**config.mk**
```make
export PLATFORM = asap7
export DESIGN_NAME = imem_port_arbiter
export DESIGN_NICKNAME = d
export VERILOG_FILES = /design/src/rtl/venus_mem_pkg.sv /design/src/rtl/imem_arb_fair_cnt.sv /design/src/rtl/imem_port_arbiter.sv
export SDC_FILE = /design/constraint.sdc
export NUM_CORES = 1
export LEC_CHECK = 0
export ABC_AREA = 1
export BUFFER_PORTS_ARGS = -buffer_cell BUFx2_ASAP7_75t_R
export CORE_ASPECT_RATIO = 1.2
export CORE_MARGIN = 2
export CORE_UTILIZATION = 29
export CORNER = WC
export CTS_CLUSTER_DIAMETER = 40
export DETAILED_ROUTE_END_ITERATION = 6
export MAX_ROUTING_LAYER = M5
export PLACE_DENSITY = 0.78
export SETUP_SLACK_MARGIN = 2.0
export SLEW_MARGIN = 20
export SYNTH_ARGS = -nofsm -noshare
export SYNTH_HDL_FRONTEND = slang
export SYNTH_SLANG_ARGS = --single-unit
```
**constraint.sdc**
```tcl
# times in ps, capacitances in fF
create_clock -name clk -period 308 [get_ports clk]
set_clock_uncertainty 10 [all_clocks]
set_input_delay 46.2 -clock clk [delete_from_list [all_inputs] [get_ports clk]]
set_output_delay 46.2 -clock clk [all_outputs]
set_load 2 [all_outputs]
```
**src/rtl/venus_mem_pkg.sv**
```systemverilog
// Shared constants for the venus instruction/data memory: port widths and
// response-owner encodings used by ifetch, the LSU and the port arbiter.
package venus_mem_pkg;

  localparam int unsigned ADDR_W           = 16;
  localparam int unsigned DATA_W           = 32;
  localparam int unsigned CNT_W            = 4;
  localparam int unsigned MAX_LS_BURST_DEF = 4;

  localparam logic [1:0] OWN_NONE  = 2'd0;
  localparam logic [1:0] OWN_IF    = 2'd1;
  localparam logic [1:0] OWN_LS_RD = 2'd2;

endpackage : venus_mem_pkg

```
**src/rtl/imem_arb_fair_cnt.sv**
```systemverilog
// Grant decision between fetch and LSU, with a burst counter that caps how many
// consecutive LSU grants fetch can be made to wait behind.
module imem_arb_fair_cnt
  import venus_mem_pkg::*;
#(
  parameter int unsigned MAX_LS_BURST = MAX_LS_BURST_DEF
) (
  input  logic clk,
  input  logic rst,
  input  logic if_req,
  input  logic ls_req,
  output logic ls_gnt,
  output logic if_gnt
);

  logic [CNT_W-1:0] burst_cnt;
  logic [CNT_W-1:0] burst_cnt_nxt;

  // LSU wins until it has taken MAX_LS_BURST grants in a row over a waiting fetch.
  always_comb begin
    ls_gnt        = ls_req & (~if_req | (burst_cnt < CNT_W'(MAX_LS_BURST)));
    if_gnt        = if_req & ~ls_gnt;
    burst_cnt_nxt = burst_cnt;
    if (~if_req | if_gnt) begin
      burst_cnt_nxt = '0;
    end else if (ls_gnt) begin
      burst_cnt_nxt = burst_cnt + CNT_W'(1);
    end
  end

  always_ff @(posedge clk or negedge rst) begin
    if (!rst) begin
      burst_cnt <= '0;
    end else begin
      burst_cnt <= burst_cnt_nxt;
    end
  end

endmodule : imem_arb_fair_cnt

```
**src/rtl/imem_port_arbiter.sv**
```systemverilog
// Shares the single-port instruction/data memory between fetch and the LSU and
// routes the one-cycle-late read data back to whichever side issued the read.
module imem_port_arbiter #(
  parameter int unsigned ADDR_W       = venus_mem_pkg::ADDR_W,
  parameter int unsigned DATA_W       = venus_mem_pkg::DATA_W,
  parameter int unsigned MAX_LS_BURST = venus_mem_pkg::MAX_LS_BURST_DEF
) (
  input  logic              clk,
  input  logic              rst,
  input  logic              if_req_i,
  input  logic [ADDR_W-1:0] if_addr_i,
  output logic              if_stall_o,
  output logic [DATA_W-1:0] if_inst_o,
  output logic              if_valid_o,
  input  logic              ls_req_i,
  input  logic              ls_we_i,
  input  logic [ADDR_W-1:0] ls_addr_i,
  input  logic [DATA_W-1:0] ls_wdata_i,
  output logic              ls_gnt_o,
  output logic [DATA_W-1:0] ls_rdata_o,
  output logic              ls_valid_o,
  output logic              mem_en_o,
  output logic              mem_we_o,
  output logic [ADDR_W-1:0] mem_addr_o,
  output logic [DATA_W-1:0] mem_d_o,
  input  logic [DATA_W-1:0] mem_q_i
);

  import venus_mem_pkg::OWN_NONE;
  import venus_mem_pkg::OWN_IF;
  import venus_mem_pkg::OWN_LS_RD;

  logic       ls_gnt;
  logic       if_gnt;
  logic [1:0] resp_own;
  logic [1:0] resp_own_nxt;

  imem_arb_fair_cnt #(
    .MAX_LS_BURST (MAX_LS_BURST)
  ) u_fair_cnt (
    .clk    (clk),
    .rst    (rst),
    .if_req (if_req_i),
    .ls_req (ls_req_i),
    .ls_gnt (ls_gnt),
    .if_gnt (if_gnt)
  );

  // Memory port follows the granted requester; enables are held low in reset.
  always_comb begin
    mem_en_o   = rst & (ls_gnt | if_gnt);
    mem_we_o   = rst & ls_gnt & ls_we_i;
    mem_addr_o = '0;
    mem_d_o    = '0;
    if (ls_gnt) begin
      mem_addr_o = ls_addr_i;
      mem_d_o    = ls_wdata_i;
    end else if (if_gnt) begin
      mem_addr_o = if_addr_i;
    end
    if_stall_o = if_req_i & ~if_gnt;
    ls_gnt_o   = ls_gnt;
  end

  // Remember who owns the data coming back next cycle; LSU writes return nothing.
  always_comb begin
    resp_own_nxt = OWN_NONE;
    if (if_gnt) begin
      resp_own_nxt = OWN_IF;
    end else if (ls_gnt & ~ls_we_i) begin
      resp_own_nxt = OWN_LS_RD;
    end
  end

  always_ff @(posedge clk or negedge rst) begin
    if (!rst) begin
      resp_own <= OWN_NONE;
    end else begin
      resp_own <= resp_own_nxt;
    end
  end

  always_comb begin
    if_valid_o = (resp_own == OWN_IF);
    ls_valid_o = (resp_own == OWN_LS_RD);
    if_inst_o  = if_valid_o ? mem_q_i : '0;
    ls_rdata_o = ls_valid_o ? mem_q_i : '0;
  end

endmodule : imem_port_arbiter

```
**asap7_excerpts/config.mk**
```make
# Excerpt of asap7/config.mk
# The design's config.mk overrides what is set with ?=.
export DONT_USE_CELLS          = *x1p*_ASAP7* *xp*_ASAP7*
export DONT_USE_CELLS          += SDF* ICG*
export PLACE_DENSITY ?= 0.60
export MIN_ROUTING_LAYER       ?= M2
export MIN_CLK_ROUTING_LAYER   ?= M4
export MAX_ROUTING_LAYER       ?= M7
```
**asap7_excerpts/tech.lef**
```lef
# Excerpt of asap7/lef/asap7_tech_1x_201209.lef
LAYER M1
  TYPE ROUTING ;
  DIRECTION VERTICAL ;
  PITCH 0.036 ;
  WIDTH 0.018 ;
END M1
LAYER M2
  TYPE ROUTING ;
  DIRECTION HORIZONTAL ;
  WIDTH 0.018 ;
  PITCH 0.045 0.036 ;
END M2
LAYER M3
  TYPE ROUTING ;
  DIRECTION VERTICAL ;
  PITCH 0.036 ;
  WIDTH 0.018 ;
END M3
LAYER M4
  TYPE ROUTING ;
  DIRECTION HORIZONTAL ;
  PITCH 0.048 ;
  WIDTH 0.024 ;
END M4
LAYER M5
  TYPE ROUTING ;
  DIRECTION VERTICAL ;
  PITCH 0.048 ;
  WIDTH 0.024 ;
END M5
LAYER M6
  TYPE ROUTING ;
  DIRECTION HORIZONTAL ;
  PITCH 0.064 ;
  WIDTH 0.032 ;
END M6
LAYER M7
  TYPE ROUTING ;
  DIRECTION VERTICAL ;
  PITCH 0.064 ;
  WIDTH 0.032 ;
  TYPE ROUTING ;
  DIRECTION VERTICAL ;
END M7
# Excerpt of asap7/lef/asap7sc7p5t_28_R_1x_220121a.lef
SITE asap7sc7p5t
  CLASS CORE ;
  SIZE 0.054 BY 0.270 ;
END asap7sc7p5t
```
**asap7_excerpts/setRC.tcl**
```tcl
# Excerpt of asap7/setRC.tcl
# kohm/um and fF/um, for estimates until the routed wires are extracted.
set_layer_rc -layer M2 -resistance 4.62311E-02 -capacitance 1.84542E-01
set_layer_rc -layer M3 -resistance 3.63251E-02 -capacitance 1.53955E-01
set_layer_rc -layer M4 -resistance 2.03083E-02 -capacitance 1.89434E-01
set_layer_rc -layer M5 -resistance 1.93005E-02 -capacitance 1.71593E-01
set_layer_rc -layer M6 -resistance 1.18619E-02 -capacitance 1.76146E-01
set_layer_rc -layer M7 -resistance 1.25311E-02 -capacitance 1.47030E-01
set_wire_rc -signal -resistance 3.23151E-02 -capacitance 1.73323E-01
set_wire_rc -clock -resistance 5.13971E-02 -capacitance 1.44549E-01
```
**asap7_excerpts/cells.lib**
```liberty
/* An excerpt, not the whole library; the values are those that the flow read. Cells: for some kinds
   of gate, the type with the most total area after synthesis (run 1). It also covers part of the
   worst setup path after synthesis (run 1). Delay tables are given for some arcs of that path, cut
   to the rows and columns near its slews and loads. All files have the units and conditions of the
   first. Everything else is left out. */
/* asap7/lib/NLDM/asap7sc7p5t_AO_RVT_SS_nldm_211120.lib.gz */
library (asap7sc7p5t_AO_RVT_SS_nldm_211120) {
  delay_model : table_lookup;
  capacitive_load_unit (1,ff);
  leakage_power_unit : "1pW";
  time_unit : "1ps";
  voltage_unit : "1V";
  input_threshold_pct_fall : 50;
  input_threshold_pct_rise : 50;
  nom_temperature : 100;
  nom_voltage : 0.63;
  output_threshold_pct_fall : 50;
  output_threshold_pct_rise : 50;
  slew_lower_threshold_pct_fall : 10;
  slew_lower_threshold_pct_rise : 10;
  slew_upper_threshold_pct_fall : 90;
  slew_upper_threshold_pct_rise : 90;
  operating_conditions (PVT_0P63V_100C) {
    process : 1;
    temperature : 100;
    voltage : 0.63;
  }
  lu_table_template (delay_template_7x7_x1) {
    variable_1 : input_net_transition;
    variable_2 : total_output_net_capacitance;
  }
  cell (AOI21x1_ASAP7_75t_R) {
    area : 0.11664;
    pin (Y) {
      direction : output;
      function : "(!A1 * !B) + (!A2 * !B)";
      timing () {
        related_pin : "A2";
        timing_sense : negative_unate;
        timing_type : combinational;
        cell_rise (delay_template_7x7_x1) {
          index_1 ("40, 80");
          index_2 ("2.88, 5.76, 11.52");
          values ( \
            "37.7186, 55.9967, 92.5412", \
            "46.445, 66.3129, 102.806" \
          );
        }
      }
    }
    pin (A1) {
      direction : input;
      capacitance : 1.02945;
    }
    pin (A2) {
      direction : input;
      capacitance : 0.885352;
    }
    pin (B) {
      direction : input;
      capacitance : 1.06635;
    }
  }
}
/* asap7/lib/NLDM/asap7sc7p5t_INVBUF_RVT_SS_nldm_220122.lib.gz */
library (asap7sc7p5t_INVBUF_RVT_SS_nldm_211120) {
  lu_table_template (delay_template_7x7_x1) {
    variable_1 : input_net_transition;
    variable_2 : total_output_net_capacitance;
  }
  cell (BUFx12f_ASAP7_75t_R) {
    area : 0.26244;
    pin (Y) {
      direction : output;
      function : "A";
      timing () {
        related_pin : "A";
        timing_sense : positive_unate;
        timing_type : combinational;
        cell_rise (delay_template_7x7_x1) {
          index_1 ("80, 160");
          index_2 ("5.76, 11.52");
          values ( \
            "42.113, 46.1799", \
            "54.9534, 59.3618" \
          );
        }
      }
    }
    pin (A) {
      direction : input;
      capacitance : 2.17579;
    }
  }
  cell (BUFx2_ASAP7_75t_R) {
    area : 0.0729;
    leakage_power () {
      value : 1885.9;
    }
    pin (Y) {
      direction : output;
      function : "A";
    }
    pin (A) {
      direction : input;
      capacitance : 0.5065;
    }
  }
}
/* asap7/lib/NLDM/asap7sc7p5t_SEQ_RVT_SS_nldm_220123.lib */
library (asap7sc7p5t_SEQ_RVT_SS_nldm_220123) {
  lu_table_template (delay_template_7x7) {
    variable_1 : input_net_transition;
    variable_2 : total_output_net_capacitance;
  }
  cell (DFFASRHQNx1_ASAP7_75t_R) {
    area : 0.37908;
    leakage_power () {
      value : 4004.39;
    }
    pin (QN) {
      direction : output;
      function : "IQN";
      timing () {
        related_pin : "CLK";
        timing_sense : non_unate;
        timing_type : rising_edge;
        cell_fall (delay_template_7x7) {
          index_1 ("5, 10");
          index_2 ("2.88, 5.76");
          values ( \
            "103.894, 124.444", \
            "105.75, 126.286" \
          );
        }
      }
    }
    pin (CLK) {
      direction : input;
      capacitance : 0.433982;
    }
    pin (D) {
      direction : input;
      capacitance : 0.527811;
    }
    pin (RESETN) {
      direction : input;
      capacitance : 0.704025;
    }
    pin (SETN) {
      direction : input;
      capacitance : 1.02641;
    }
    ff (IQN,IQNN) {
      clear : "!SETN";
      clocked_on : "CLK";
      next_state : "!D";
      preset : "!RESETN";
    }
  }
}
/* asap7/lib/NLDM/asap7sc7p5t_SIMPLE_RVT_SS_nldm_211120.lib.gz */
library (asap7sc7p5t_SIMPLE_RVT_SS_nldm_211120) {
  lu_table_template (delay_template_7x7_x1) {
    variable_1 : input_net_transition;
    variable_2 : total_output_net_capacitance;
  }
  cell (AND3x1_ASAP7_75t_R) {
    area : 0.08748;
    leakage_power () {
      value : 1507.8;
    }
    pin (Y) {
      direction : output;
      function : "(A * B * C)";
    }
    pin (A) {
      direction : input;
      capacitance : 0.548668;
    }
    pin (B) {
      direction : input;
      capacitance : 0.511133;
    }
    pin (C) {
      direction : input;
      capacitance : 0.510343;
    }
  }
  cell (NAND2x1_ASAP7_75t_R) {
    area : 0.08748;
    leakage_power () {
      value : 1019.9;
    }
    pin (Y) {
      direction : output;
      function : "(!A) + (!B)";
    }
    pin (A) {
      direction : input;
      capacitance : 0.924899;
    }
    pin (B) {
      direction : input;
      capacitance : 0.924444;
    }
  }
  cell (NAND2x2_ASAP7_75t_R) {
    area : 0.1458;
    pin (Y) {
      direction : output;
      function : "(!A) + (!B)";
      timing () {
        related_pin : "A";
        timing_sense : negative_unate;
        timing_type : combinational;
        cell_rise (delay_template_7x7_x1) {
          index_1 ("20, 40");
          index_2 ("1.44, 2.88, 5.76");
          values ( \
            "20.1572, 24.9434, 34.3372", \
            "26.9107, 32.4294, 42.0363" \
          );
        }
      }
    }
    pin (A) {
      direction : input;
      capacitance : 1.79122;
    }
    pin (B) {
      direction : input;
      capacitance : 1.91095;
    }
  }
}
```
---- The excerpt's cells in the synthesized netlist (run 1) ----
cells by type
  cell              number  total area (um2)
  AND3x1            64      5.599
  NAND2x1           39      3.412
  DFFASRHQNx1       5       1.895
  NAND2x2           9       1.312
  BUFx2             16      1.166
  AOI21x1           3       0.350
  BUFx12f           1       0.262
  other types (10)  52      4.374
  total             189     18.371

---- Cell delays on the worst setup path before layout (run 1) ----
Ideal clock, no wire load.
launch
  path type ............................... reg-to-output
  launch clock arrival .................... 0.0 ps
arcs
  cell         arc        edge in and out  input slew (ps)  fanout  load capacitance (fF)  cell delay (ps)  output arrival (ps)
  DFFASRHQNx1  CLK to QN  rise to fall     0.0              4       3.56                   106.9            106.9
  AOI21x1      A2 to Y    fall to rise     66.4             8       8.65                   81.1             188.0
  BUFx12f      A to Y     rise to rise     134.4            10      8.85                   53.2             241.1
  NAND2x1      B to Y     rise to fall     22.4             1       1.73                   19.3             260.4
  NAND2x2      A to Y     fall to rise     23.0             1       2.00                   23.1             283.5
end of the path
  data arrival time ....................... 283.5 ps
  data required time ...................... 251.8 ps
  setup slack ............................. -31.7 ps

==> results of run 1 <==
## power by group
group	total (W)	switching [W]	internal, W
Combinational	0.000126	0.0000531	0.0000716
Sequential	0.0000109	0.000000569	0.0000103
Clock	0.0000253	0.00000705	0.0000183
## sequential cells by signal, indices dropped and copies added (netlist names)
register	cells
resp_own	2
u_fair_cnt.burst_cnt	3
## placed cells by master (no fill, tap or decap)
master,count
OA21x2,1
NOR2x1,2
AND3x1,64
BUFx10,2
NAND2x2,34
INVx1,3
BUFx12f,12
INVx3,1
XNOR2x2,1
NOR2x2,1
NAND2x1,14
TIEHIx1,5
OR2x2,1
DFFASRHQNx1,5
BUFx4f,2
BUFx3,76
AOI21x1,3
NAND3x2,1
BUFx6f,52
INVx2,3
BUFx2,123
AND2x4,24
AND2x2,12
## path summary, 6_finish.rpt
path                                    startpoint                      end  slack [ps]
setup reg to reg           u_fair_cnt.burst_cnt[2]  u_fair_cnt.burst_cnt[1]           2
hold reg to reg            u_fair_cnt.burst_cnt[1]  u_fair_cnt.burst_cnt[2]         102
setup / recovery           u_fair_cnt.burst_cnt[2]              mem_d_o[26]         -96
min in group clk                           ls_we_i              resp_own[1]          21
max in group asynchronous                      rst  u_fair_cnt.burst_cnt[1]         266
hold / removal                                 rst  u_fair_cnt.burst_cnt[2]           1
## area by class of cell
cell class / count / area, sq um / area share (%)
repair buffers: 263 / 26.56 / 54.29
multi-input cells: 158 / 17.64 / 36.05
flip-flops and latches: 5 / 1.895 / 3.874
well taps: 62 / 1.808 / 3.695
clock buffers: 4 / 0.4228 / 0.8641
inverters: 7 / 0.3791 / 0.7747
tie cells: 5 / 0.2187 / 0.4470
## cell families after synthesis
kind of cell | after synthesis | share of synthesized area, %
AOI/OAI and AO/OA | 4 | 2.460
xor gates and xnor gates | 1 | 0.8730
buffers and inverters | 25 | 10.00
DFF | 5 | 10.32
other | 1 | 0.2381
and+or+nand+nor | 153 | 76.11
## what timing repair did
item                                   CTS  global route
setup endpoints to repair              117           120
hold buffers                             1             0
gates resized for setup                179            81
endpoints found under the hold margin    5             0
setup buffers                            9             5
pin swaps                                8            13
cloned                                  11             7
## critical path: cells and delay by family (launching register included)
kind	cells	cell delay, ps
buffers and inverters	4	133
DFF	1	96
and+or+nand+nor	1	38
AOI/OAI and AO/OA	1	20
## layer usage
layer	vias to the layer above	share of wire [%]	GRT usage, %
M1	1109	-	-
M7	-	0	-
M4	112	17	7.799
M5	0	9.9	5.483
M2	1449	28	15.48
M6	0	0	-
M3	334	45	17.67
## metrics by stage
stage | hold WS [ps] | setup WS, ps | util (%)
final | 1.002 | -95.86 | 81.40
after global routing | 1.073 | -102.2 | 81.40
after CTS | 0.6430 | -89.07 | 74.99
after detailed placement | 36.43 | -29.12 | 63.42
after global placement | 36.28 | -21.96 | 63.42
after floorplan | 7.952 | -31.69 | -
==> summary.txt, run 1 <==
Critical path
  • Slowest-stage cell, CP: DFFASRHQNx1
  • Crit path required time: 252 ps
  • CP Max Fanout: 15
  • CP Cell Sequence: INVx1, AOI21x1, BUFx6f, BUFx6f, AND2x4, BUFx6f
  • Critical path arrival: 348 ps
  • Startpoint Class: flip-flop
  • Critical path capture point type: output pin
  • R2R cell count: 7
  • Setup CP Type: flip-flop to output pin
  • Largest stage delay on the critical path: approximately 96 ps
  • CP most frequent cell: BUFx6f

Clock network
  • Clock Latency Late Sink: 55 ps
  • Clock tree sinks: 5
  • Reg clk slew, reported paths: 24 ps
  • Max clock buf depth: 2
  • H-tree depth: 1
  • Clk root buf: BUFx2
  • CTS Buf Count: 3
  • CTS tree: built

Layout
  • Fillcell total: 286
  • Post-layout net count: 544
  • Final instance area: 48.93 sq um
  • Area Growth Syn to Fin: 166.3%
  • Fin cells: 504
  • Share of cells above drive strength 1: 78.28%
  • Antenna cells: 0

Routing
  • Routed wl M3: 582 um
  • Drt pass-1 iters: 3
  • DRC: 0
  • Vias per inst: 5.960
  • Routed Antenna Nets: 0
  • WL final: 1306 um
  • Starting DRT DRC Count: 63
  • DRT M2 WL: 367 um
  • Post-DR wirelength/cell: 2.591 um
  • Vias: 3004
  • M4 wire len: about 230 um

Global route
  • GR Overflow Total: 0
  • First-pass GRT wire length: 1675 um
  • Global-route usage over all layers: 12.20%
  • Vias in the first global route: 2886
  • Largest net degree at the start of global routing: 32

STA
  • Worst-Margin Slew: 62.32 ps
  • Final setup violation count: 117
  • Setup tns final: -8448 ps
  • Period utilization: 131.1%
  • Worst setup margin: -95.86 ps
  • Slew Limit Fails: 0
  • FMAX: 2476 MHz
  • Fin crit period: 403.9 ps
  • Hold Fails Final Rpt: 0
  • Worst slew margin: 80.52%
  • RSZ-0062 raised after global routing: true

Placement
  • Area after DPL: about 38 sq um
  • DP Cell Count: 471
  • DP HPWL: around 920 um
  • IO buf count: about 220
  • Routability cong.: between 0.6 and 0.7

Logic synthesis
  • Top FF cell, synth: DFFASRHQNx1
  • Sequential fraction of the synthesis area: between 10% and 20%
  • Synth cell count leaders: AND3x1, NAND2x1, AND2x2
  • Syn_area_per_cell: ~0.097 sq um
  • FF+latch count, synth: 5
  • Gate Count Post-Synth: 189
  • Yosys warns: 1
  • Most common cell in the synthesized netlist: AND3x1
  • Async S/R FF share, synth: 100.0%
  • Post-synth top area cell: AND3x1
  • Netlist cell types: 17
  • Post-synth top area share: between 30% and 40%
  • Largest cells by area after synthesis: AND3x1, NAND2x1, AND2x2
  • Post-Syn Area: roughly 18 sq um

Hold path
  • Hold Crit Class: input port to async pin

Power and ir drop
  • Max IR drop VDD: 1333 uV
  • Tot Pwr: around 0.00016 W
  • PwrDens: between 3000 and 4000 nW/um^2
  • Pleak: 853.7 nW

Floorplanning
  • Initial Util: 30.56%
  • # IOs: roughly 220
  • Die area: 143.3 sq um
  • Die W: 11.27 um
  • Count of standard-cell rows: 31
  • Core area: between 60 and 70 sq um
  • Die extent in y: 12.72 um

Flow run
  • Total of max-cap violations: 0

Status
  • Failing checks: negative setup slack
  • Status: finished, violations left
Note: power is estimated with default switching activity, not from simulation.
==> inputs of run 2 (changes only) <==
TNS_END_PERCENT = 50   (was not set)
==> run 2 against run 1 <==
Compared with the run above: the run still ends with negative setup slack unresolved; via count decreased by 7.5%; worst hold slack improved by 17 ps; sequential cell count unchanged; total power decreased by 8.5%; first-iteration DRC count increased by 86%; global-route usage decreased by 1.3 points; sequential share of layout area increased by 0.37 points; cell count decreased by 3.2%; worst setup slack got worse by 3.8 ps; highest routed layer unchanged.
==> summary.txt, run 2 (synthesis results as in run 1) <==
Critical path
  • Critical path capture point type: output pin
  • Crit path required time: 252 ps (about the same)
  • Setup CP Type: flip-flop to output pin
  • CP Max Fanout: 8 (-7)
  • Startpoint Class: flip-flop
  • Largest stage delay on the critical path: 98 ps (+2 ps)
  • CP most frequent cell: BUFx6f
  • Slowest-stage cell, CP: DFFASRHQNx1
  • CP Cell Sequence: INVx1, AOI21x1, BUFx6f, BUFx3, AND2x4, BUFx6f
  • Critical path arrival: 352 ps (+4 ps)
  • Reg2Reg Setup Slack: 10 ps (+8 ps)

STA
  • Slew Limit Fails: 0 (unchanged)
  • RSZ-0062 raised after global routing: true
  • Worst slew margin: 79.84% (-0.68 points)
  • Hold Fails Final Rpt: 0 (unchanged)
  • Worst hold slack: 18.08 ps (+17.08 ps)
  • Final setup violation count: 117 (unchanged)
  • Worst setup margin: -99.71 ps (-3.841 ps)
  • Worst-Margin Slew: 64.50 ps (+2.179 ps)
  • Fin crit period: 407.7 ps (+3.841 ps)
  • FMAX: 2453 MHz (-0.94%)
  • Period utilization: 132.4% (+1.2 points)

Power and ir drop
  • Max IR drop VDD: 1018 uV (-24%)
  • Switching pwr: 0.00005599 W (-7.8%)
  • Clock share of power: 16.9% (+1.2 points)
  • Seq pwr share: 7.4% (+0.7 points)
  • Switch share: 37.83% (+0.28 points)
  • PwrDens: 3311 nW/um^2 (+0.18%)
  • Pleak: 739.5 nW (-13%)
  • Pint: 0.00009125 W (-8.9%)
  • Combinational power share: 75.7% (-1.9 points)

Clock network
  • CTS Buf Count: 3 (unchanged)
  • Reg clk slew, reported paths: 22 ps (-2 ps)
  • Clk root buf: BUFx2
  • Max clock buf depth: 2 (unchanged)
  • CTS tree: built
  • Clock Latency Late Sink: 54 ps (about the same)
  • H-tree depth: 1 (unchanged)
  • Clock tree sinks: 5 (unchanged)

Status
  • Failing checks: negative setup slack
  • Status: finished, violations left

Routing
  • Vias per inst: 5.695 (-4.5%)
  • Post-DR wirelength/cell: 2.389 um (-7.8%)
  • DRT M2 WL: 328 um (-11%)
  • M4 wire len: 231 um (+2.2%)
  • Routed Antenna Nets: 0 (unchanged)
  • Starting DRT DRC Count: 117 (+86%)
  • Routed wl M3: 491 um (-16%)
  • Vias: 2779 (-7.5%)
  • DRC: 0 (unchanged)
  • Drt pass-1 iters: 4 (+1)
  • WL final: 1166 um (-11%)

Placement
  • DP HPWL: 911 um (-1.4%)
  • DP Worst Slack: -41.89 ps (-12.77 ps)
  • IO buf count: 218 (unchanged)
  • Area after DPL: 37.65 sq um (-1.3%)
  • Routability cong.: 0.6075 (-0.49%)

Global route
  • Vias in the first global route: 2738 (-5.1%)
  • Largest net degree at the start of global routing: 35 (+9.4%)
  • GR Overflow Total: 0 (unchanged)
  • First-pass GRT wire length: 1507 um (-10%)
  • Global-route usage over all layers: 10.88% (-1.3 points)

Floorplanning
  • Die extent in y: 12.72 um (unchanged)
  • Initial Util: 30.56% (unchanged)
  • Count of standard-cell rows: 31 (unchanged)
  • Die W: 11.27 um (unchanged)
  • Die area: 143.3 sq um (unchanged)
  • # IOs: 219 (unchanged)
  • Core area: 60.11 sq um (unchanged)

Layout
  • Fillcell total: 313 (+9.4%)
  • Antenna cells: 0 (unchanged)
  • Reg with most FFs: u_fair_cnt.burst_cnt
  • Post-layout net count: 528 (-2.9%)
  • Most common cell after layout, fill and taps aside: BUFx2
  • Top flop regs: u_fair_cnt.burst_cnt: 3 flops, resp_own: 2 flops
  • Most frequent cells in the layout: BUFx2, AND3x1, BUFx3
  • Flip-flop count of the largest register after layout: 3 (unchanged)
  • Final instance area: 44.69 sq um (-8.7%)
  • Area Growth Syn to Fin: 143.3%
  • Final core occ: 74.34% (-7.1 points)
  • Share of cells above drive strength 1: 75.59% (-2.7 points)

Hold path
  • Hold Crit Class: input port to flip-flop

Flow run
  • Total of max-cap violations: 0 (unchanged)
-- run 2: changes by cell type in the layout (fill, tap and decap cells not counted), sizes merged --
cell / previous run / this run
BUF: 267 / 251
-- run 2: final cells by class --
type	count	area (sq um)	share of cell area, %
flip-flops and latches	5	1.895	4.241
inverters	7	0.3645	0.8157
well taps	62	1.808	4.046
tie cells	5	0.2187	0.4894
repair buffers	247	22.99	51.45
clock buffers	4	0.4228	0.9462
multi-input cells	158	16.99	38.01
-- run 2: path summary, 6_finish.rpt --
check | from | endpoint | depth (start not counted)
worst max-delay path | u_fair_cnt.burst_cnt[2] | mem_d_o[27] | 6
worst min-delay path | ls_we_i | resp_own[1] | 3
worst max register to register | u_fair_cnt.burst_cnt[2] | resp_own[1] | 5
worst min register to register | u_fair_cnt.burst_cnt[1] | u_fair_cnt.burst_cnt[1] | 2
max in group asynchronous | rst | u_fair_cnt.burst_cnt[0] | 3
min in group asynchronous | rst | resp_own[1] | 3
-- run 2: timing repair --
| action | 4_1_cts | 5_1_grt |
|---|---|---|
| resized for setup | 108 | 75 |
| cloned | 4 | 6 |
| pin swaps | 20 | 15 |
| hold buffers | 1 | 1 |
| endpoints found under the hold margin | 5 | 4 |
| setup buffers | 1 | 2 |
| setup endpoints to repair | 117 | 117 |
-- run 2: routing by layer --
metal / track usage [%] / vias up / part of all wire (%)
M1: - / 1078 / -
M6: - / 0 / 0
M7: - / - / 0
M3: 14.32 / 293 / 42
M2: 14.11 / 1286 / 28
M5: 5.257 / 0 / 9.9
M4: 8.196 / 122 / 20
-- run 2: critical path: cells and delay by family (launching register included) --
kind,cells,cell delay [ps]
buf+inv,4,129
simple gates,1,38
flops,1,98
compound gates,1,30
-- run 2: power by group through the flow --
stage / registers (W) / logic, W / clock network [W]
after floorplan: 0.0000113 / 0.0000467 / 0
after global placement: 0.0000110 / 0.0000889 / 0
after detailed placement: 0.0000110 / 0.0000896 / 0
after CTS: 0.0000108 / 0.0000998 / 0.0000252
after global routing: 0.0000110 / 0.000116 / 0.0000260
final: 0.0000109 / 0.000112 / 0.0000250
-- run 2: stage by stage --
step / std cells / power (W) / TNS [ps]
floorplan: 193 / 0.00005797 / -1077
global placement: 469 / 0.00009990 / -1320
detailed placement: 469 / 0.0001007 / -1617
CTS: 479 / 0.0001358 / -7322
global route: 488 / 0.0001534 / -9076
finish: 488 / 0.0001480 / -7835
==> inputs of run 3 (changes only) <==
GPL_TIMING_DRIVEN = 0   (was not set)
REMOVE_ABC_BUFFERS = 1   (was not set)
==> run 3 against run 2 <==
Compared with the run above: the run ends with negative hold slack, negative setup slack unresolved; clock-buffer cell count unchanged; total power up 5.1%; sequential cell count unchanged; sequential share of layout area down 0.37 points; combinational power up 14%; global-route usage up 1.7 points.
==> summary.txt, run 3 (synthesis results as in run 1) <==
Layout
  • Reg area: 1.895 sq um (unchanged)
  • Post-layout net count: 546 (+3.4%)
  • Most frequent cells in the layout: BUFx2, BUFx3, AND3x1
  • Top flop regs: u_fair_cnt.burst_cnt: 3 flops, resp_own: 2 flops
  • Share of cells above drive strength 1: 76.13% (+0.54 points)
  • Area Growth Syn to Fin: 166.7%
  • Final instance area: 49.00 sq um (+9.7%)
  • Multi-input gate area: 17.10 sq um (+0.69%)
  • Fin cells: 506 (+3.7%)
  • Flip-flop count of the largest register after layout: 3 (unchanged)
  • Most common cell after layout, fill and taps aside: BUFx2
  • Antenna cells: 0 (unchanged)
  • Fillcell total: 275 (-12%)
  • Reg with most FFs: u_fair_cnt.burst_cnt

Placement
  • IO buf count: 218 (unchanged)
  • Routability cong.: 0.6278 (+3.3%)
  • DP Cell Count: 472 (+0.64%)
  • DP Worst Slack: -125.9 ps (-84.02 ps)
  • Area after DPL: 36.80 sq um (-2.2%)
  • DP HPWL: 962.9 um (+5.7%)

STA
  • Hold Fails Final Rpt: 2 (+2)
  • Worst setup margin: -104.9 ps (-5.222 ps)
  • Fin crit period: 412.9 ps (+5.222 ps)
  • Setup tns final: -8709 ps (-873.6 ps)
  • Worst-Margin Slew: 75.94 ps (+11.44 ps)
  • RSZ-0062 raised after global routing: true
  • FMAX: 2422 MHz (-1.3%)
  • Final setup violation count: 117 (unchanged)
  • Worst slew margin: 76.27% (-3.6 points)
  • Slew Limit Fails: 0 (unchanged)
  • Period utilization: 134.1% (+1.7 points)
  • Worst hold slack: -0.6727 ps (-18.76 ps)

Critical path
  • Largest stage delay on the critical path: 97 ps (about the same)
  • CP most frequent cell: BUFx12f
  • Cell family with most CP delay: buffers and inverters
  • Critical path arrival: 357 ps (+5 ps)
  • CP Max Fanout: 7 (-1)
  • CP Cell Sequence: INVx1, AOI21x1, BUFx6f, BUFx12f, BUFx12f, NAND2x2, NAND2x1, BUFx3
  • Setup CP Type: flip-flop to output pin
  • Critical path capture point type: output pin
  • Crit path required time: 252 ps (about the same)
  • Slowest-stage cell, CP: DFFASRHQNx1
  • Worst Path Buf+Inv: 5 (+1)
  • Startpoint Class: flip-flop

Power and ir drop
  • PwrDens: 3175 nW/um^2 (-4.1%)
  • Pint: 0.00009448 W (+3.5%)
  • Max IR drop VDD: 817.1 uV (-20%)
  • Switch share: 38.73% (+0.89 points)
  • Seq pwr share: 7.0% (-0.4 points)
  • Combinational power share: 82.2% (+6.5 points)
  • Switching pwr: 0.00006025 W (+7.6%)
  • Clock share of power: 10.8% (-6.1 points)
  • Pleak: 854.8 nW (+16%)

Status
  • Status: finished, violations left
  • Failing checks: negative hold slack, negative setup slack

Floorplanning
  • Initial Util: 30.56% (unchanged)
  • Count of standard-cell rows: 31 (unchanged)
  • Die extent in y: 12.72 um (unchanged)
  • Die W: 11.27 um (unchanged)
  • Die area: 143.3 sq um (unchanged)
  • # IOs: 219 (unchanged)
  • Core area: 60.11 sq um (unchanged)

Routing
  • M4 wire len: 280 um (+21%)
  • DRT M2 WL: 368 um (+12%)
  • Drt pass-1 iters: 4 (unchanged)
  • DRC: 0 (unchanged)
  • WL final: 1312 um (+13%)
  • Routed Antenna Nets: 0 (unchanged)
  • Routed wl M3: 559 um (+14%)
  • Starting DRT DRC Count: 71 (-39%)
  • Vias: 2963 (+6.6%)
  • Post-DR wirelength/cell: 2.593 um (+8.5%)
  • Vias per inst: 5.856 (+2.8%)

Clock network
  • CTS Buf Count: 3 (unchanged)
  • CTS tree: built
  • H-tree depth: 1 (unchanged)
  • Clk root buf: BUFx2
  • Clock tree sinks: 5 (unchanged)
  • Clock Latency Late Sink: 54 ps (about the same)
  • Reg clk slew, reported paths: 23 ps (about the same)
  • Max clock buf depth: 2 (unchanged)

Global route
  • GR Overflow Total: 0 (unchanged)
  • Vias in the first global route: 2905 (+6.1%)
  • Largest net degree at the start of global routing: 18 (-49%)
  • Global-route usage over all layers: 12.56% (+1.7 points)
  • First-pass GRT wire length: 1723 um (+14%)

Hold path
  • Hold Crit Class: input port to async pin

Flow run
  • Total of max-cap violations: 0 (unchanged)
run 3: changes by cell type in the layout (fill, tap and decap cells not counted), sizes merged:
cell	delta
BUF	+18
run 3: area by class of cell:
cell class,instances,share of cell area (%)
clock buffers,4,0.5951
inverters,7,0.8331
multi-input cells,158,34.90
flip-flops and latches,5,3.868
well taps,62,3.689
tie cells,5,0.4463
repair buffers,265,55.67
run 3: power by group through the flow:
stage | sequential (W) | clock, W | combinational (W)
6_report | 0.0000109 | 0.0000168 | 0.000128
5_1_grt | 0.0000110 | 0.0000178 | 0.000132
4_1_cts | 0.0000109 | 0.0000159 | 0.000115
3_5_place_dp | 0.0000114 | 0 | 0.0000868
3_3_place_gp | 0.0000136 | 0 | 0.0000807
2_1_floorplan | 0.0000131 | 0 | 0.0000388
run 3: per-stage QoR:
stage | total power (W) | util, % | hold WS (ps)
2_1_floorplan | 0.00005187 | - | 7.952
3_3_place_gp | 0.00009438 | 57.77 | 35.70
3_5_place_dp | 0.00009820 | 61.22 | 35.81
4_1_cts | 0.0001413 | 75.89 | 3.691
5_1_grt | 0.0001608 | 81.52 | -1.838
6_report | 0.0001556 | 81.52 | -0.6727
run 3: per-layer routing:
metal / global-route usage, % / share of wire (%) / vias to the layer above
M1: - / - / 1114
M2: 15.74 / 28 / 1430
M3: 17.21 / 43 / 330
M4: 10.21 / 21 / 89
M5: 5.031 / 7.9 / 0
M6: - / 0 / 0
M7: - / 0 / -
run 3: path summary, 6_finish.rpt:
check,from,slack [ps],end,depth (start not counted)
hold reg to reg,u_fair_cnt.burst_cnt[1],105,u_fair_cnt.burst_cnt[1],2
hold / removal,rst,-0.7,u_fair_cnt.burst_cnt[1],2
setup / recovery,u_fair_cnt.burst_cnt[2],-105,mem_addr_o[14],8
min in group clk,ls_we_i,25,resp_own[1],3
setup reg to reg,u_fair_cnt.burst_cnt[2],12,resp_own[0],4
max in group asynchronous,rst,269,resp_own[0],2
run 3: repair_timing:
action,4_1_cts,5_1_grt
pin swaps,10,39
hold buffers,1,0
endpoints found under the hold margin,5,0
endpoints found under the setup margin,117,117
resized for setup,183,70
cloned,8,3
setup buffers,17,2
